## config.mk

```make
export PLATFORM = ihp-sg13g2
export DESIGN_NAME = if_fetch_flat
export DESIGN_NICKNAME = d
export VERILOG_FILES = /design/src/rtl/if_fetch_pkg.sv /design/src/rtl/if_fetch_if.sv /design/src/rtl/if_fetch_if_id_buf.sv /design/src/rtl/if_fetch.sv /design/src/flat_wrapper.sv
export SDC_FILE = /design/constraint.sdc
export NUM_CORES = 1
export LEC_CHECK = 0
export ABC_AREA = 1
export BUFFER_PORTS_ARGS = -buffer_cell sg13g2_buf_4
export CAP_MARGIN = 30
export CORE_UTILIZATION = 30
export CTS_BUF_LIST = sg13g2_buf_8
export CTS_CLUSTER_SIZE = 5
export DETAILED_ROUTE_END_ITERATION = 8
export SYNTH_ARGS = -nofsm -noshare
export SYNTH_HDL_FRONTEND = slang
export SYNTH_HIERARCHICAL = 1
export SYNTH_SLANG_ARGS = --single-unit
export TNS_END_PERCENT = 1
```

## constraint.sdc

```tcl
create_clock -name clk -period 3.5 [get_ports clk]
set_clock_uncertainty 0.15 [all_clocks]
set_input_delay 0.35 -clock clk [delete_from_list [all_inputs] [get_ports clk]]
set_output_delay 0.35 -clock clk [all_outputs]
set_load 0.005 [all_outputs]
```

## src/rtl/if_fetch_pkg.sv

```systemverilog
// Shared types and helpers for the instruction-fetch stage.
// Fetch states, the nop encoding and the redirect alignment check live here.
package if_fetch_pkg;

   typedef enum logic [1:0] {
      ST_FETCH = 2'd0,
      ST_KILL  = 2'd1,
      ST_HOLD  = 2'd2
   } if_state_t;

   localparam logic [31:0] IF_NOP_INST = 32'h0000_0000;

   function automatic logic is_misaligned(input logic [1:0] lo);
      return |lo;
   endfunction

endpackage

```

## src/rtl/if_fetch_if.sv

```systemverilog
// Bundle of decode/ctrl/instruction-memory signals around the fetch stage.
// master = fetch stage view, slave = surrounding pipeline and memory view.
interface if_fetch_if #(
   parameter int ADDR_W = 32,
   parameter int INST_W = 32
);
   logic              stall_i;
   logic              be_i;
   logic [ADDR_W-1:0] baddr_i;
   logic              imem_req_o;
   logic [ADDR_W-1:0] imem_addr_o;
   logic              imem_ack_i;
   logic [INST_W-1:0] imem_rdata_i;
   logic [ADDR_W-1:0] pc_o;
   logic [INST_W-1:0] inst_o;
   logic              inst_valid_o;
   logic              ifstallreq_o;
   logic              align_err_o;

   modport master (
      input  stall_i, be_i, baddr_i, imem_ack_i, imem_rdata_i,
      output imem_req_o, imem_addr_o, pc_o, inst_o, inst_valid_o,
      output ifstallreq_o, align_err_o
   );

   modport slave (
      output stall_i, be_i, baddr_i, imem_ack_i, imem_rdata_i,
      input  imem_req_o, imem_addr_o, pc_o, inst_o, inst_valid_o,
      input  ifstallreq_o, align_err_o
   );
endinterface

```

## src/rtl/if_fetch_if_id_buf.sv

```systemverilog
// IF/ID pipeline register: bubble wins over load, otherwise contents are held.
module if_id_buf #(
   parameter int ADDR_W = 32,
   parameter int INST_W = 32
) (
   input  logic              clk,
   input  logic              rst,
   input  logic              i_load,
   input  logic              i_bubble,
   input  logic [ADDR_W-1:0] i_pc,
   input  logic [INST_W-1:0] i_inst,
   output logic [ADDR_W-1:0] o_pc,
   output logic [INST_W-1:0] o_inst,
   output logic              o_valid
);
   logic [ADDR_W-1:0] r_pc;
   logic [INST_W-1:0] r_inst;
   logic              r_valid;

   always_ff @(posedge clk) begin
      if (rst || i_bubble) begin
         r_pc    <= '0;
         r_inst  <= '0;
         r_valid <= 1'b0;
      end else if (i_load) begin
         r_pc    <= i_pc;
         r_inst  <= i_inst;
         r_valid <= 1'b1;
      end
   end

   assign o_pc    = r_pc;
   assign o_inst  = r_inst;
   assign o_valid = r_valid;
endmodule

```

## src/rtl/if_fetch.sv

```systemverilog
// Instruction fetch: owns the PC, runs one-outstanding req/ack fetches and
// squashes wrong-path data after a redirect from decode.
module if_fetch
   import if_fetch_pkg::*;
#(
   parameter int                ADDR_W   = 32,
   parameter int                INST_W   = 32,
   parameter logic [ADDR_W-1:0] RESET_PC = '0
) (
   input logic        clk,
   input logic        rst,
   if_fetch_if.master bus
);
   if_state_t         r_state, w_state_nxt;
   logic [ADDR_W-1:0] r_pc, w_pc_nxt;
   logic [ADDR_W-1:0] r_kill, w_kill_nxt;
   logic [ADDR_W-1:0] r_hb_pc;
   logic [INST_W-1:0] r_hb_inst;
   logic              r_align_err;
   logic              w_hb_we, w_load, w_bubble;
   logic [ADDR_W-1:0] w_ld_pc;
   logic [INST_W-1:0] w_ld_inst;
   logic              w_redir;
   logic [ADDR_W-1:0] w_tgt;
   logic [ADDR_W-1:0] w_pc_inc;

   // A redirect raised during a stall is ignored; decode re-presents it later.
   assign w_redir  = bus.be_i && !bus.stall_i;
   assign w_tgt    = {bus.baddr_i[ADDR_W-1:2], 2'b00};
   assign w_pc_inc = r_pc + ADDR_W'(4);

   always_comb begin
      w_state_nxt = r_state;
      w_pc_nxt    = r_pc;
      w_kill_nxt  = r_kill;
      w_hb_we     = 1'b0;
      w_load      = 1'b0;
      w_bubble    = 1'b0;
      w_ld_pc     = r_pc;
      w_ld_inst   = bus.imem_rdata_i;
      case (r_state)
         ST_FETCH: begin
            if (bus.imem_ack_i) begin
               if (bus.stall_i) begin
                  w_hb_we     = 1'b1;
                  w_pc_nxt    = w_pc_inc;
                  w_state_nxt = ST_HOLD;
               end else if (bus.be_i) begin
                  w_pc_nxt = w_tgt;
                  w_bubble = 1'b1;
               end else begin
                  w_load   = 1'b1;
                  w_pc_nxt = w_pc_inc;
               end
            end else if (w_redir) begin
               w_kill_nxt  = w_tgt;
               w_bubble    = 1'b1;
               w_state_nxt = ST_KILL;
            end else if (!bus.stall_i) begin
               w_bubble = 1'b1;
            end
         end
         ST_KILL: begin
            if (w_redir) w_kill_nxt = w_tgt;
            if (!bus.stall_i) w_bubble = 1'b1;
            // The in-flight response belongs to the old path and is dropped.
            if (bus.imem_ack_i) begin
               w_pc_nxt    = w_kill_nxt;
               w_state_nxt = ST_FETCH;
            end
         end
         ST_HOLD: begin
            if (!bus.stall_i) begin
               w_state_nxt = ST_FETCH;
               if (bus.be_i) begin
                  w_pc_nxt = w_tgt;
                  w_bubble = 1'b1;
               end else begin
                  w_load    = 1'b1;
                  w_ld_pc   = r_hb_pc;
                  w_ld_inst = r_hb_inst;
               end
            end
         end
         default: w_state_nxt = ST_FETCH;
      endcase
   end

   always_ff @(posedge clk) begin
      if (rst) begin
         r_state     <= ST_FETCH;
         r_pc        <= RESET_PC;
         r_kill      <= '0;
         r_hb_pc     <= '0;
         r_hb_inst   <= '0;
         r_align_err <= 1'b0;
      end else begin
         r_state <= w_state_nxt;
         r_pc    <= w_pc_nxt;
         r_kill  <= w_kill_nxt;
         if (w_hb_we) begin
            r_hb_pc   <= r_pc;
            r_hb_inst <= bus.imem_rdata_i;
         end
         if (w_redir && is_misaligned(bus.baddr_i[1:0])) r_align_err <= 1'b1;
      end
   end

   if_id_buf #(.ADDR_W(ADDR_W), .INST_W(INST_W)) u_if_id_buf (
      .clk      (clk),
      .rst      (rst),
      .i_load   (w_load),
      .i_bubble (w_bubble),
      .i_pc     (w_ld_pc),
      .i_inst   (w_ld_inst),
      .o_pc     (bus.pc_o),
      .o_inst   (bus.inst_o),
      .o_valid  (bus.inst_valid_o)
   );

   assign bus.imem_req_o   = !rst && (r_state == ST_FETCH || r_state == ST_KILL);
   assign bus.imem_addr_o  = r_pc;
   assign bus.ifstallreq_o = bus.imem_req_o && !bus.imem_ack_i;
   assign bus.align_err_o  = r_align_err;
endmodule

```

## src/flat_wrapper.sv

```systemverilog
// flat-port wrapper written by rule: the top's interface ports become plain ports
module if_fetch_flat import if_fetch_pkg::*;
#(
   parameter int                ADDR_W   = 32,
   parameter int                INST_W   = 32,
   parameter logic [ADDR_W-1:0] RESET_PC = '0
)
  (clk, rst, bus_stall_i, bus_be_i, bus_baddr_i, bus_imem_ack_i, bus_imem_rdata_i, bus_imem_req_o, bus_imem_addr_o, bus_pc_o, bus_inst_o, bus_inst_valid_o, bus_ifstallreq_o, bus_align_err_o);
  if_fetch_if #(.ADDR_W(ADDR_W), .INST_W(INST_W)) bus_i ();
  input logic clk;
  input logic rst;
  input wire logic [$bits(bus_i.stall_i)-1:0] bus_stall_i;
  input wire logic [$bits(bus_i.be_i)-1:0] bus_be_i;
  input wire logic [$bits(bus_i.baddr_i)-1:0] bus_baddr_i;
  input wire logic [$bits(bus_i.imem_ack_i)-1:0] bus_imem_ack_i;
  input wire logic [$bits(bus_i.imem_rdata_i)-1:0] bus_imem_rdata_i;
  output wire logic [$bits(bus_i.imem_req_o)-1:0] bus_imem_req_o;
  output wire logic [$bits(bus_i.imem_addr_o)-1:0] bus_imem_addr_o;
  output wire logic [$bits(bus_i.pc_o)-1:0] bus_pc_o;
  output wire logic [$bits(bus_i.inst_o)-1:0] bus_inst_o;
  output wire logic [$bits(bus_i.inst_valid_o)-1:0] bus_inst_valid_o;
  output wire logic [$bits(bus_i.ifstallreq_o)-1:0] bus_ifstallreq_o;
  output wire logic [$bits(bus_i.align_err_o)-1:0] bus_align_err_o;
  assign bus_i.stall_i = bus_stall_i;
  assign bus_i.be_i = bus_be_i;
  assign bus_i.baddr_i = bus_baddr_i;
  assign bus_i.imem_ack_i = bus_imem_ack_i;
  assign bus_i.imem_rdata_i = bus_imem_rdata_i;
  assign bus_imem_req_o = bus_i.imem_req_o;
  assign bus_imem_addr_o = bus_i.imem_addr_o;
  assign bus_pc_o = bus_i.pc_o;
  assign bus_inst_o = bus_i.inst_o;
  assign bus_inst_valid_o = bus_i.inst_valid_o;
  assign bus_ifstallreq_o = bus_i.ifstallreq_o;
  assign bus_align_err_o = bus_i.align_err_o;
  if_fetch #(.ADDR_W(ADDR_W), .INST_W(INST_W), .RESET_PC(RESET_PC)) u_core (.clk(clk), .rst(rst), .bus(bus_i));
endmodule
```

======== Word level (Yosys, flattened, before mapping) ========
Index checks and enable logic that the tools add are counted.
storage, ports and cells
  word-level logic and storage cells ...... 70
  flip-flop bits (word level) ............. 196
operators by class
  equality and inequality tests ........... 9
  reduce and logical (&&, ||, !) cells .... 16
  add/sub/neg operators ................... 1
  muxes and demuxes ....................... 35
operators by type and width
  operator               number
  $mux 32                14
  $pmux 32 s3            1
  $pmux 32 s2            1
  $add 32x3->32 const B  1
  $mux 1                 11
  $mux 2                 5
  $ne 2x2->1 const B     5
  $pmux 2 s3             1
  $reduce_and 5->1       1
  $logic_and 1x1->1      4
  $reduce_and 4->1       1
  $logic_not 1->1        3
  $ne 3x2->1 const B     1
  $ne 3x3->1 const B     1
  $pmux 1 s3             1
  $reduce_bool 3->1      1
  $eq 2x1->1 const B     1
  $eq 2x2->1 const B     1
  $logic_not 2->1        1
  $logic_or 1x1->1       2
  $pmux 1 s2             1
  $reduce_and 2->1       1
  $reduce_bool 2->1      1
  $reduce_or 2->1        1

======== Logic depth before layout (Yosys ltp) ========
Gate-level depths: netlist of the first run.
  depth after elaboration ................. 6
  depth in mapped cells ................... 17
  depth with buffers taken out ............ 16

======== Cells and area by module ========
Netlist of the first run, hierarchy kept.
by module, submodules not included
  module     area an instance (um2)  seq. area each (um2)  cells an instance  times used
  if_fetch   13391.8                 6417.5                959                1
  if_id_buf  6178.0                  3184.3                474                1

======== Least setup slack after synthesis of the first run ========
Ideal clock, no wire load.
  path type ............................... reg-to-reg
  start point ............................. reg u_core.r_pc[3] (netlist: u_core/bus.imem_addr_o[3])
  end point ............................... reg u_core.r_pc[31] (netlist: u_core/bus.imem_addr_o[31])
  clock period less this slack ............ 2269 ps
  arrival ................................. 1997 ps
  cell stages (with the launch flop) ...... 16
  setup slack ............................. 1231 ps
  cells stage by stage .................... dfrbpq_1 -> nand3_1 -> nor3_2 -> nand4_1 -> nor3_2 -> nand4_1 -> buf_4 -> nor3_2 -> nand4_1 -> nor3_2 -> nand3_1 -> nand2b_2 -> nand3_1 -> nand2_1 -> nand2_2 -> a21oi_2
between the ends
  word-level cells in the longest chain between the ends .. 5
ends and longest elaborated chain
  element                   RTL line        source
  start: declaration        if_fetch.sv:15  logic [ADDR_W-1:0] r_pc, w_pc_nxt;
  start signal: assignment  if_fetch.sv:99  r_pc <= w_pc_nxt;
  $add 32x3->32 (*)         if_fetch.sv:30  assign w_pc_inc = r_pc + ADDR_W'(4);
  $mux 32                   if_fetch.sv:48  end else if (bus.be_i) begin
  $mux 32 (*)               if_fetch.sv:44  if (bus.stall_i) begin
  $mux 32 (*)               if_fetch.sv:43  if (bus.imem_ack_i) begin
  $pmux 32 s3 (*)           if_fetch.sv:41  case (r_state)
Every way passes the cells marked *; elsewhere a longest branch is shown, timed or not. The select of a mux whose other input is x is not followed.
A chain may end at the register's enable or synchronous reset.

======== Final worst setup path of the first run ========
  start point ............................. reg u_core.r_pc[3] (netlist: u_core/bus.imem_addr_o[3])
  end point ............................... reg u_core.r_pc[30] (netlist: u_core/bus.imem_addr_o[30])
Same word-level chain as after synthesis.

==> results by group, run 1 <==
Outcome
  – Status: finished with violations
  – Failing checks: max-fanout violations

Layout
  – Design Area, Final: 24700 um2
  – Post-Layout Cell Count: 1881
  – Nets: 1948
  – Share of layout cells above drive strength 1: 0.124
  – Area grow syn2layout: 26.1%
  – Antenna fix cells: 0
  – Final Util: 0.382

Clock network
  – Clock slew at reported path FFs: 0.03 ns
  – Post-CTS Setup Bufs: 0
  – CTS Buffer Depth: 3
  – H-tree levels: 5
  – CTS Hold Bufs: 0
  – CTS Buf Count: 49
  – CTS Sinks: 196
  – Worst-Skew Late Latency: 0.32 ns
  – Post-CTS resize count: 0
  – CTS tree: done
  – Clock root buffer: buf_8

Placement
  – Placed cells: 1828
  – Dpl hpwl: 34.6 mm
  – Placement Setup Slack: 0.566 ns
  – Routability Congestion: 0.483
  – DP Area: 23500 um2
  – Number of port buffers: 168

Synthesis
  – Commonest cells in the netlist: 307 x nand2_1, 277 x inv_1, 206 x o21ai_1, 196 x dfrbpq_1, 121 x a21oi_1
  – Synth warn: 5
  – Largest cells by area after synthesis: dfrbpq_1 49%, nand2_1 11%, o21ai_1 9.5%
  – Cell count after synthesis: 1433
  – Register bit total from synthesis: 196
  – Top cell type's share of synthesized area: 0.491
  – Ys flop type: dfrbpq_1
  – Synth cell types: 32
  – Sequential cell area fraction in the yosys report: 0.491
  – Largest area contributor in the netlist: dfrbpq_1
  – Syn_area_per_cell: 13.7 um2
  – Count leader, synth: nand2_1
  – Mapped Area: 19600 um2

Timing
  – Max Fclk: 0.329 GHz
  – Final hold violation count: 0
  – Max-fanout violation count: 1
  – Slew @ Worst Pin: 0.369 ns
  – Final Worst Setup Slack: 0.463 ns
  – Setup TNS: 0 ns
  – Max-slew violation count: 0
  – Final count of negative-setup-slack endpoints: 0
  – RSZ-0062 raised after global routing: no
  – Final min period: 3.04 ns
  – Tcrit/Tclk final: 0.868
  – Headroom to the max-slew limit: 0.853

GRT
  – GR Overflow Total: 0
  – Total track usage: 0.0667
  – Number of global-route vias before repair: 10100
  – Largest net degree at the start of global routing: 17
  – First-pass GRT wire length: 66.2 mm
  – Initial antenna violation count: 0

Floorplan
  – Die area: 84300 um2
  – Tap Count: 0
  – # rows: 67
  – Die extent in y: 290 um
  – Top Ports: 169
  – Core Region: 64600 um2
  – Initial Util: 0.303
  – Die width: 290 um

Setup path
  – Most frequent CP cell: nor3_2
  – WP data arrival: 3.08 ns
  – Worst EP required: 3.54 ns
  – Slowest cell on crit path: nand4_1
  – Startpoint Class: flip-flop
  – Crit Path Class: flip-flop to flip-flop
  – CP peak stage delay: 0.35 ns
  – CP Cell Sequence: nand3_1 > nor3_2 > nand4_1 > nor3_2 > nand4_1 > nor3_2 > nand4_1 > nor3_2 > inv_2 > nor2b_2 > nor2_1 > nor2_2 > nand2_1 > nand2b_1 > nand2_2 > a21oi_2
  – Cell family with most CP delay: simple AND/OR/NAND/NOR gates
  – WP buf/inv: 1
  – Crit path capture type: flip-flop
  – Crit Path Max Fanout: 6

Drt
  – Final routed DRC violation total: 0
  – Via total after detailed routing: 10000
  – Final wirelength: 42.5 mm
  – Drt via density: 5.33
  – ANT nets after route: 0
  – Pre-Repair DR Iteration Count: 5
  – Post-DR wirelength/cell: 22.6 um
  – Initial drt markers: 473

Min path
  – Type of the worst min-delay path: primary input to flip-flop

Power and ir drop
  – LEAKAGE: 2.59 uW
  – Peak VDD IR: 0.00389 V
  – PD cells: 224 nW/um2

Job
  – Max capacitance violation total: 0
[worst reg2reg max path: cells and delay by family (launching register included)]
kind	cells	stage delay, ns
flops	1	0.24
simple gates	14	2.39
compound gates	1	0.06
buf+inv	1	0.08
[metrics by stage]
step / total power (uW) / hold WS [ns]
after floorplan: 3630 / 0.115
after global placement: 3860 / 0.125
after detailed placement: 3880 / 0.126
after CTS: 5570 / 0.0280
after global routing: 5760 / 0.0158
final: 5530 / 0.0566
[where the power goes]
| part | switching (uW) | internal [uW] | total [uW] |
|---|---|---|---|
| combinational | 331 | 251 | 581 |
| sequential | 58.4 | 3210 | 3260 |
| clock | 648 | 1030 | 1680 |
[layout by cell type, fill, tap and decap left out, drive strengths merged]
cell type and count:
xor2 1, nand3b 1, a22oi 7, nor2 39, a221oi 46, nor3 11
nand2 309, nor2b 71, nor4 1, nand4 4, a21o 10, nand3 19
o21ai 206, inv 283, nand2b 7, and3 2, buf 344, dfrbpq 196
and2 2, a21oi 123, tiehi 196, xnor2 3
[sequential cells by signal, summed over array words and instances, names as in the netlist]
name                        cells
u_core/r_kill                  32
u_core/r_hb_pc                 32
u_core/r_state                  2
u_core/u_if_id_buf/o_inst      32
u_core/u_if_id_buf/o_pc        32
u_core/bus.align_err_o          1
u_core/r_hb_inst               32
u_core/u_if_id_buf/o_valid      1
u_core/bus.imem_addr_o         32
[kinds of logic after synthesis]
kind of cell,count (synthesis),share of synthesized area
AND/OR/NAND/NOR,466,0.188
flip-flops,196,0.491
other,2,0.000742
AO/OA/AOI/OAI,392,0.198
buffers and inverters,373,0.120
XOR/XNOR,4,0.00297
[routing by layer]
metal | vias up | wire, um | track usage
Metal1 | 5396 | - | -
Metal2 | 4440 | 22000 | 0.163
Metal3 | 189 | 19200 | 0.109
Metal4 | 4 | 1310 | 0
Metal5 | - | 28 | 0
[final cells by class]
cell class                 count  area, um2
tie                          196       1420
inverter                     279       1520
clock buffer                  49       1160
sequential                   196       9600
timing repair buffer         295       3360
fill                        4239      39900
clock inverter                 4       21.8
multi-input combinational    862       7600
[worst paths after layout]
| kind | from | end | slack, ns | depth (start not counted) |
|---|---|---|---|---|
| min | bus_baddr_i[6] | u_core/r_kill[6]$_SDFFE_PP0P_ | 0.06 | 3 |
| max | u_core/bus.imem_addr_o[3]$_SDFFE_PP0P_ | u_core/bus.imem_addr_o[30]$_SDFFE_PP0P_ | 0.46 | 16 |
| min reg2reg | u_core/r_kill[27]$_SDFFE_PP0P_ | u_core/r_kill[27]$_SDFFE_PP0P_ | 0.14 | 2 |
| max reg2reg | u_core/bus.imem_addr_o[3]$_SDFFE_PP0P_ | u_core/bus.imem_addr_o[30]$_SDFFE_PP0P_ | 0.46 | 16 |
Power figures use the tool's default switching activity.
==> run 2: changes to the inputs <==
--- a/config.mk
+++ b/config.mk
@@ -8,7 +8,7 @@
 export ABC_AREA = 1
 export BUFFER_PORTS_ARGS = -buffer_cell sg13g2_buf_4
 export CAP_MARGIN = 30
-export CORE_UTILIZATION = 30
+export CORE_UTILIZATION = 40
 export CTS_BUF_LIST = sg13g2_buf_8
 export CTS_CLUSTER_SIZE = 5
 export DETAILED_ROUTE_END_ITERATION = 8
==> results by group, run 2 (synthesized netlist as in run 1, its figures left out) <==
Power and ir drop
  – LEAKAGE: 1.60 uW (-38%)
  – PD cells: 224 nW/um2 (about the same)
  – Pint: 4490 uW (about the same)
  – NetSw: 1040 uW (about the same)
  – Combinational power share: 0.104 (about the same)
  – Fraction of power consumed by sequential logic: 0.591 (about the same)
  – Peak VDD IR: 0.0123 V (+220%)
  – Switching fraction of total power: 0.188 (about the same)
  – Clock share of power: 0.306 (+0.002)

Setup path
  – Cell family with most CP delay: simple AND/OR/NAND/NOR gates
  – WP buf/inv: 1 (unchanged)
  – Crit Path Class: flip-flop to flip-flop
  – CP peak stage delay: 0.33 ns (-0.02 ns)
  – Slowest cell on crit path: nand4_1
  – WP data arrival: 2.95 ns (-0.13 ns)
  – Worst EP required: 3.54 ns (about the same)
  – Crit path capture type: flip-flop
  – CP Cell Sequence: nand3_1 > nor3_2 > nand4_1 > nor3_2 > nand4_1 > nor3_2 > nand4_1 > nor3_2 > inv_2 > nor2b_2 > nor2_1 > nor2_2 > nand2_1 > nand2b_1 > nand2_2 > a21oi_2
  – Startpoint Class: flip-flop
  – Most frequent CP cell: nor3_2
  – Crit Path Max Fanout: 6 (unchanged)

Clock network
  – CTS Sinks: 196 (unchanged)
  – Post-CTS Setup Bufs: 0 (unchanged)
  – CTS Buf Count: 49 (unchanged)
  – Clock slew at reported path FFs: 0.03 ns (about the same)
  – CTS Hold Bufs: 0 (unchanged)
  – CTS tree: done
  – Worst-Skew Late Latency: 0.31 ns (about the same)
  – Post-CTS resize count: 0 (unchanged)
  – H-tree levels: 5 (unchanged)
  – Clock root buffer: buf_8
  – CTS Buffer Depth: 3 (unchanged)

Floorplan
  – Core Region: 48400 um2 (-25%)
  – Top Ports: 169 (unchanged)
  – Die width: 256 um (-12%)
  – Initial Util: 0.404 (+0.101)
  – Die extent in y: 256 um (-12%)
  – Tap Count: 0 (unchanged)
  – Die area: 65600 um2 (-22%)
  – # rows: 58 (-13%)

Timing
  – Max Fclk: 0.343 GHz (+4.3%)
  – Final Worst Setup Slack: 0.587 ns (+0.124 ns)
  – RSZ-0062 raised after global routing: no
  – Max-fanout violation count: 1 (unchanged)
  – Slew @ Worst Pin: 0.351 ns (-0.0172 ns)
  – Setup TNS: 0 ns (unchanged)
  – Final min period: 2.91 ns (-0.124 ns)
  – Max-slew violation count: 0 (unchanged)
  – Tcrit/Tclk final: 0.832 (-0.0354)
  – Final hold violation count: 0 (unchanged)
  – Final count of negative-setup-slack endpoints: 0 (unchanged)
  – Headroom to the max-slew limit: 0.860 (+0.00688)

Drt
  – Final wirelength: 39.6 mm (-7.0%)
  – Initial drt markers: 537 (+14%)
  – Via total after detailed routing: 9896 (-1.3%)
  – Metal3 wire len: 18.6 mm (-3.3%)
  – Pre-Repair DR Iteration Count: 5 (unchanged)
  – Metal4 wire len: 857 um (-35%)
  – ANT nets after route: 0 (unchanged)
  – Drt via density: 5.27 (-1.2%)
  – Post-DR wirelength/cell: 21.1 um (-6.8%)
  – Wl on Metal2: 20.1 mm (-8.5%)
  – Final routed DRC violation total: 0 (unchanged)

GRT
  – Largest net degree at the start of global routing: 17 (unchanged)
  – Initial antenna violation count: 0 (unchanged)
  – First-pass GRT wire length: 62.0 mm (-6.4%)
  – GR Overflow Total: 0 (unchanged)
  – Total track usage: 0.0794 (+0.0127)
  – Number of global-route vias before repair: 9899 (-1.9%)

Placement
  – Placed cells: 1825 (-0.16%)
  – Placement Setup Slack: 0.668 ns (+0.102 ns)
  – Dpl hpwl: 31.7 mm (-8.4%)
  – Number of port buffers: 168 (unchanged)
  – Routability Congestion: 0.501 (+3.7%)

Layout
  – Most common cell after layout, fill and taps aside: nand2_1
  – Share of layout cells above drive strength 1: 0.125 (+0.00126)
  – Area grow syn2layout: 26.0% (about the same)
  – Commonest cells after routing, fill and taps aside: 307 x nand2_1, 281 x inv_1, 206 x o21ai_1
  – Nets: 1945 (-0.15%)
  – Antenna fix cells: 0 (unchanged)
  – Post-Layout Cell Count: 1878 (-0.16%)

Outcome
  – Status: finished with violations
  – Failing checks: max-fanout violations

Min path
  – Type of the worst min-delay path: primary input to flip-flop

Job
  – Max capacitance violation total: 0 (unchanged)
## run 2: changes by cell type in the layout (fill, tap and decap cells not counted)
cell,delta
buf_1,-5
buf_2,+2
## run 2: worst paths after layout
| check | from | end | slack (ns) | cells past startpoint |
|---|---|---|---|---|
| setup / recovery | u_core/bus.imem_addr_o[3]$_SDFFE_PP0P_ | u_core/bus.imem_addr_o[30]$_SDFFE_PP0P_ | 0.59 | 16 |
| hold / removal | bus_baddr_i[7] | u_core/r_kill[7]$_SDFFE_PP0P_ | 0.06 | 3 |
| setup reg to reg | u_core/bus.imem_addr_o[3]$_SDFFE_PP0P_ | u_core/bus.imem_addr_o[30]$_SDFFE_PP0P_ | 0.59 | 16 |
| hold reg to reg | u_core/r_kill[4]$_SDFFE_PP0P_ | u_core/r_kill[4]$_SDFFE_PP0P_ | 0.14 | 2 |
## run 2: final cells by class
type                       instances  area (um2)
timing repair buffer             292        3340
clock buffer                      49        1160
inverter                         279        1520
sequential                       196        9600
multi-input combinational        862        7600
tie                              196        1420
clock inverter                     4        21.8
fill                            2915       23700
## run 2: per-layer routing
layer / GRT usage / part of all wire / up-vias
Metal5: 0 / 0.00033 / -
Metal4: 0.000792 / 0.022 / 2
Metal2: 0.187 / 0.51 / 4355
Metal3: 0.135 / 0.47 / 152
Metal1: - / - / 5387
## run 2: per-stage QoR
stage                util  hold WS [ns]  area (um2)  power [uW]
floorplan               -         0.115       21000        3630
global placement    0.485         0.125       23500        3850
detailed placement  0.485         0.127       23500        3860
CTS                 0.510        0.0356       24700        5560
global route        0.510        0.0203       24700        5740
finish              0.510        0.0604       24700        5520
## run 2: worst reg2reg max path, stage by stage (launching register included)
cell and delay (ns):
dfrbpq_1 0.24, nand3_1 0.20, nor3_2 0.20, nand4_1 0.29
nor3_2 0.20, nand4_1 0.33, nor3_2 0.22, nand4_1 0.30
nor3_2 0.21, inv_2 0.07, nor2b_2 0.06, nor2_1 0.05
nor2_2 0.05, nand2_1 0.06, nand2b_1 0.05, nand2_2 0.05
a21oi_2 0.06
## run 2: power by group through the flow
stage / combinational [uW] / sequential [uW] / clock, uW
final: 574 / 3260 / 1690
after global routing: 649 / 3270 / 1820
after CTS: 576 / 3260 / 1720
after detailed placement: 573 / 3290 / 0
after global placement: 566 / 3290 / 0
after floorplan: 358 / 3270 / 0
==> run 3: changes to the inputs <==
==> constraint.sdc (replaced) <==
create_clock -name clk -period 2.4 [get_ports clk]
set_clock_uncertainty 0.15 [all_clocks]
set_input_delay 0.24 -clock clk [delete_from_list [all_inputs] [get_ports clk]]
set_output_delay 0.24 -clock clk [all_outputs]
set_load 0.005 [all_outputs]
==> results by group, run 3 (synthesized netlist as in run 1, its figures left out) <==
Setup path
  – Worst EP required: 2.43 ns (-1.11 ns)
  – Crit path capture type: flip-flop
  – Startpoint Class: flip-flop
  – WP data arrival: 2.21 ns (-0.74 ns)
  – Crit Path Max Fanout: 4 (-2)
  – Crit Path Class: flip-flop to flip-flop

GRT
  – Initial antenna violation count: 0 (unchanged)
  – GR Overflow Total: 0 (unchanged)
  – Total track usage: 0.0839 (+0.00447)
  – Number of global-route vias before repair: 10600 (+7.2%)
  – First-pass GRT wire length: 65.8 mm (+6.2%)
  – Largest net degree at the start of global routing: 17 (unchanged)

Placement
  – Number of port buffers: 168 (unchanged)
  – Placement Setup Slack: 0.00608 ns (-0.662 ns)
  – Placed cells: 1850 (+1.4%)
  – Routability Congestion: 0.500 (-0.34%)
  – Dpl hpwl: 32.5 mm (+2.5%)
  – DP Area: 23700 um2 (+1.1%)

Floorplan
  – Top Ports: 169 (unchanged)
  – # rows: 58 (unchanged)
  – Die area: 65600 um2 (unchanged)
  – Core Region: 48400 um2 (unchanged)
  – Tap Count: 0 (unchanged)
  – Die extent in y: 256 um (unchanged)
  – Die width: 256 um (unchanged)
  – Initial Util: 0.404 (unchanged)

Layout
  – Area grow syn2layout: 32.9%
  – Most common cell after layout, fill and taps aside: nand2_1
  – Nets: 2040 (+4.9%)
  – Filler cells: 2815 (-3.4%)
  – Final Util: 0.537 (+0.0277)
  – Post-Layout Cell Count: 1973 (+5.1%)
  – Multi-input logic area: 7600 um2 (unchanged)
  – Antenna fix cells: 0 (unchanged)
  – Register area: 9600 um2 (unchanged)
  – Commonest cells after routing, fill and taps aside: 307 x nand2_1, 281 x inv_1, 206 x o21ai_1
  – Share of layout cells above drive strength 1: 0.128 (+0.00259)
  – Design Area, Final: 26000 um2 (+5.4%)

Drt
  – Final wirelength: 41.4 mm (+4.7%)
  – Wl on Metal2: 21.2 mm (+5.5%)
  – Pre-Repair DR Iteration Count: 5 (unchanged)
  – Post-DR wirelength/cell: 21.0 um (-0.35%)
  – Via total after detailed routing: 10200 (+3.3%)
  – Drt via density: 5.18 (-1.6%)
  – Metal4 wire len: 1.12 mm (+31%)
  – Final routed DRC violation total: 0 (unchanged)
  – ANT nets after route: 0 (unchanged)
  – Initial drt markers: 489 (-8.9%)
  – Metal3 wire len: 19.1 mm (+2.7%)

Timing
  – Max-slew violation count: 0 (unchanged)
  – Setup TNS: 0 ns (unchanged)
  – Tcrit/Tclk final: 0.912 (+0.0794)
  – Final hold violation count: 0 (unchanged)
  – Final count of negative-setup-slack endpoints: 0 (unchanged)
  – Final min period: 2.19 ns (-0.725 ns)
  – Slew @ Worst Pin: 0.555 ns (+0.203 ns)
  – RSZ-0062 raised after global routing: no
  – Max Fclk: 0.457 GHz (+33%)
  – Final Worst Setup Slack: 0.212 ns (-0.375 ns)
  – Headroom to the max-slew limit: 0.779 (-0.0812)
  – Max-fanout violation count: 1 (unchanged)

Clock network
  – CTS Sinks: 196 (unchanged)
  – Clock root buffer: buf_8
  – Clock slew at reported path FFs: 0.03 ns (about the same)
  – CTS Buf Count: 49 (unchanged)
  – Post-CTS resize count: 0 (unchanged)
  – Worst-Skew Late Latency: 0.30 ns (about the same)
  – CTS tree: done
  – H-tree levels: 5 (unchanged)
  – CTS Buffer Depth: 3 (unchanged)

Power and ir drop
  – PD cells: 313 nW/um2 (+40%)
  – Peak VDD IR: 0.00491 V (-60%)
  – LEAKAGE: 1.54 uW (-3.2%)

Outcome
  – Failing checks: max-fanout violations
  – Status: finished with violations

Job
  – Max capacitance violation total: 0 (unchanged)

Min path
  – Type of the worst min-delay path: primary input to flip-flop
-- run 3: metrics by stage --
stage | hold slack (ns) | power, uW
final | 0.0247 | 8130
after CTS | 0.00248 | 8180
after global placement | 0.124 | 5640
after global routing | 0.00450 | 8460
after floorplan | 0.115 | 5290
after detailed placement | 0.128 | 5660
-- run 3: area by class of cell --
cell class                 instances  area share
clock buffer                      49      0.0444
clock inverter                     4    0.000837
inverter                         279      0.0585
multi-input combinational        862       0.292
sequential                       196       0.369
tie                              196      0.0547
timing repair buffer             387       0.180
-- run 3: metal layers --
layer / part of all wire / track usage / vias to the layer above
Metal1: - / - / 5574
Metal2: 0.51 / 0.200 / 4464
Metal5: 0 / 0 / -
Metal3: 0.46 / 0.141 / 188
Metal4: 0.027 / 0 / 0
-- run 3: final timing paths --
check                           slack [ns]  cells past startpoint                                    from                                       to
worst max register to register        0.21                     18  u_core/bus.imem_addr_o[2]$_SDFFE_PP0P_  u_core/bus.imem_addr_o[30]$_SDFFE_PP0P_
worst max-delay path                  0.21                     18  u_core/bus.imem_addr_o[2]$_SDFFE_PP0P_  u_core/bus.imem_addr_o[30]$_SDFFE_PP0P_
worst min register to register        0.14                      1           u_core/r_kill[1]$_SDFFE_PP0P_            u_core/r_kill[1]$_SDFFE_PP0P_
worst min-delay path                  0.02                      3                          bus_baddr_i[0]      u_core/bus.align_err_o$_SDFFE_PP0P_
-- run 3: what timing repair did --
action	in CTS	in global routing
endpoints found under the setup margin	1	5
setup buffers	2	5
hold endpoints to repair	60	1
hold buffers	62	1
pin swaps	0	2
-- run 3: critical path, cell delays in order, from the launching register on --
cell and delay (ns):
dfrbpq_1 0.18, nand3_1 0.15, nor3_2 0.15, nand4_1 0.17, nor3_2 0.11, nand4_1 0.11
buf_2 0.11, nor3_2 0.10, nand4_1 0.12, buf_4 0.12, nor3_2 0.14, inv_2 0.06
nor2b_2 0.07, nor2_1 0.05, nor2_2 0.06, nand2_1 0.06, nand2b_1 0.06, nand2_2 0.05
a21oi_2 0.06
-- run 3: where the power goes --
part           switching (uW)  internal, uW  total, uW
Sequential               80.0          4670       4750
Combinational             497           434        931
Clock                     943          1500       2450
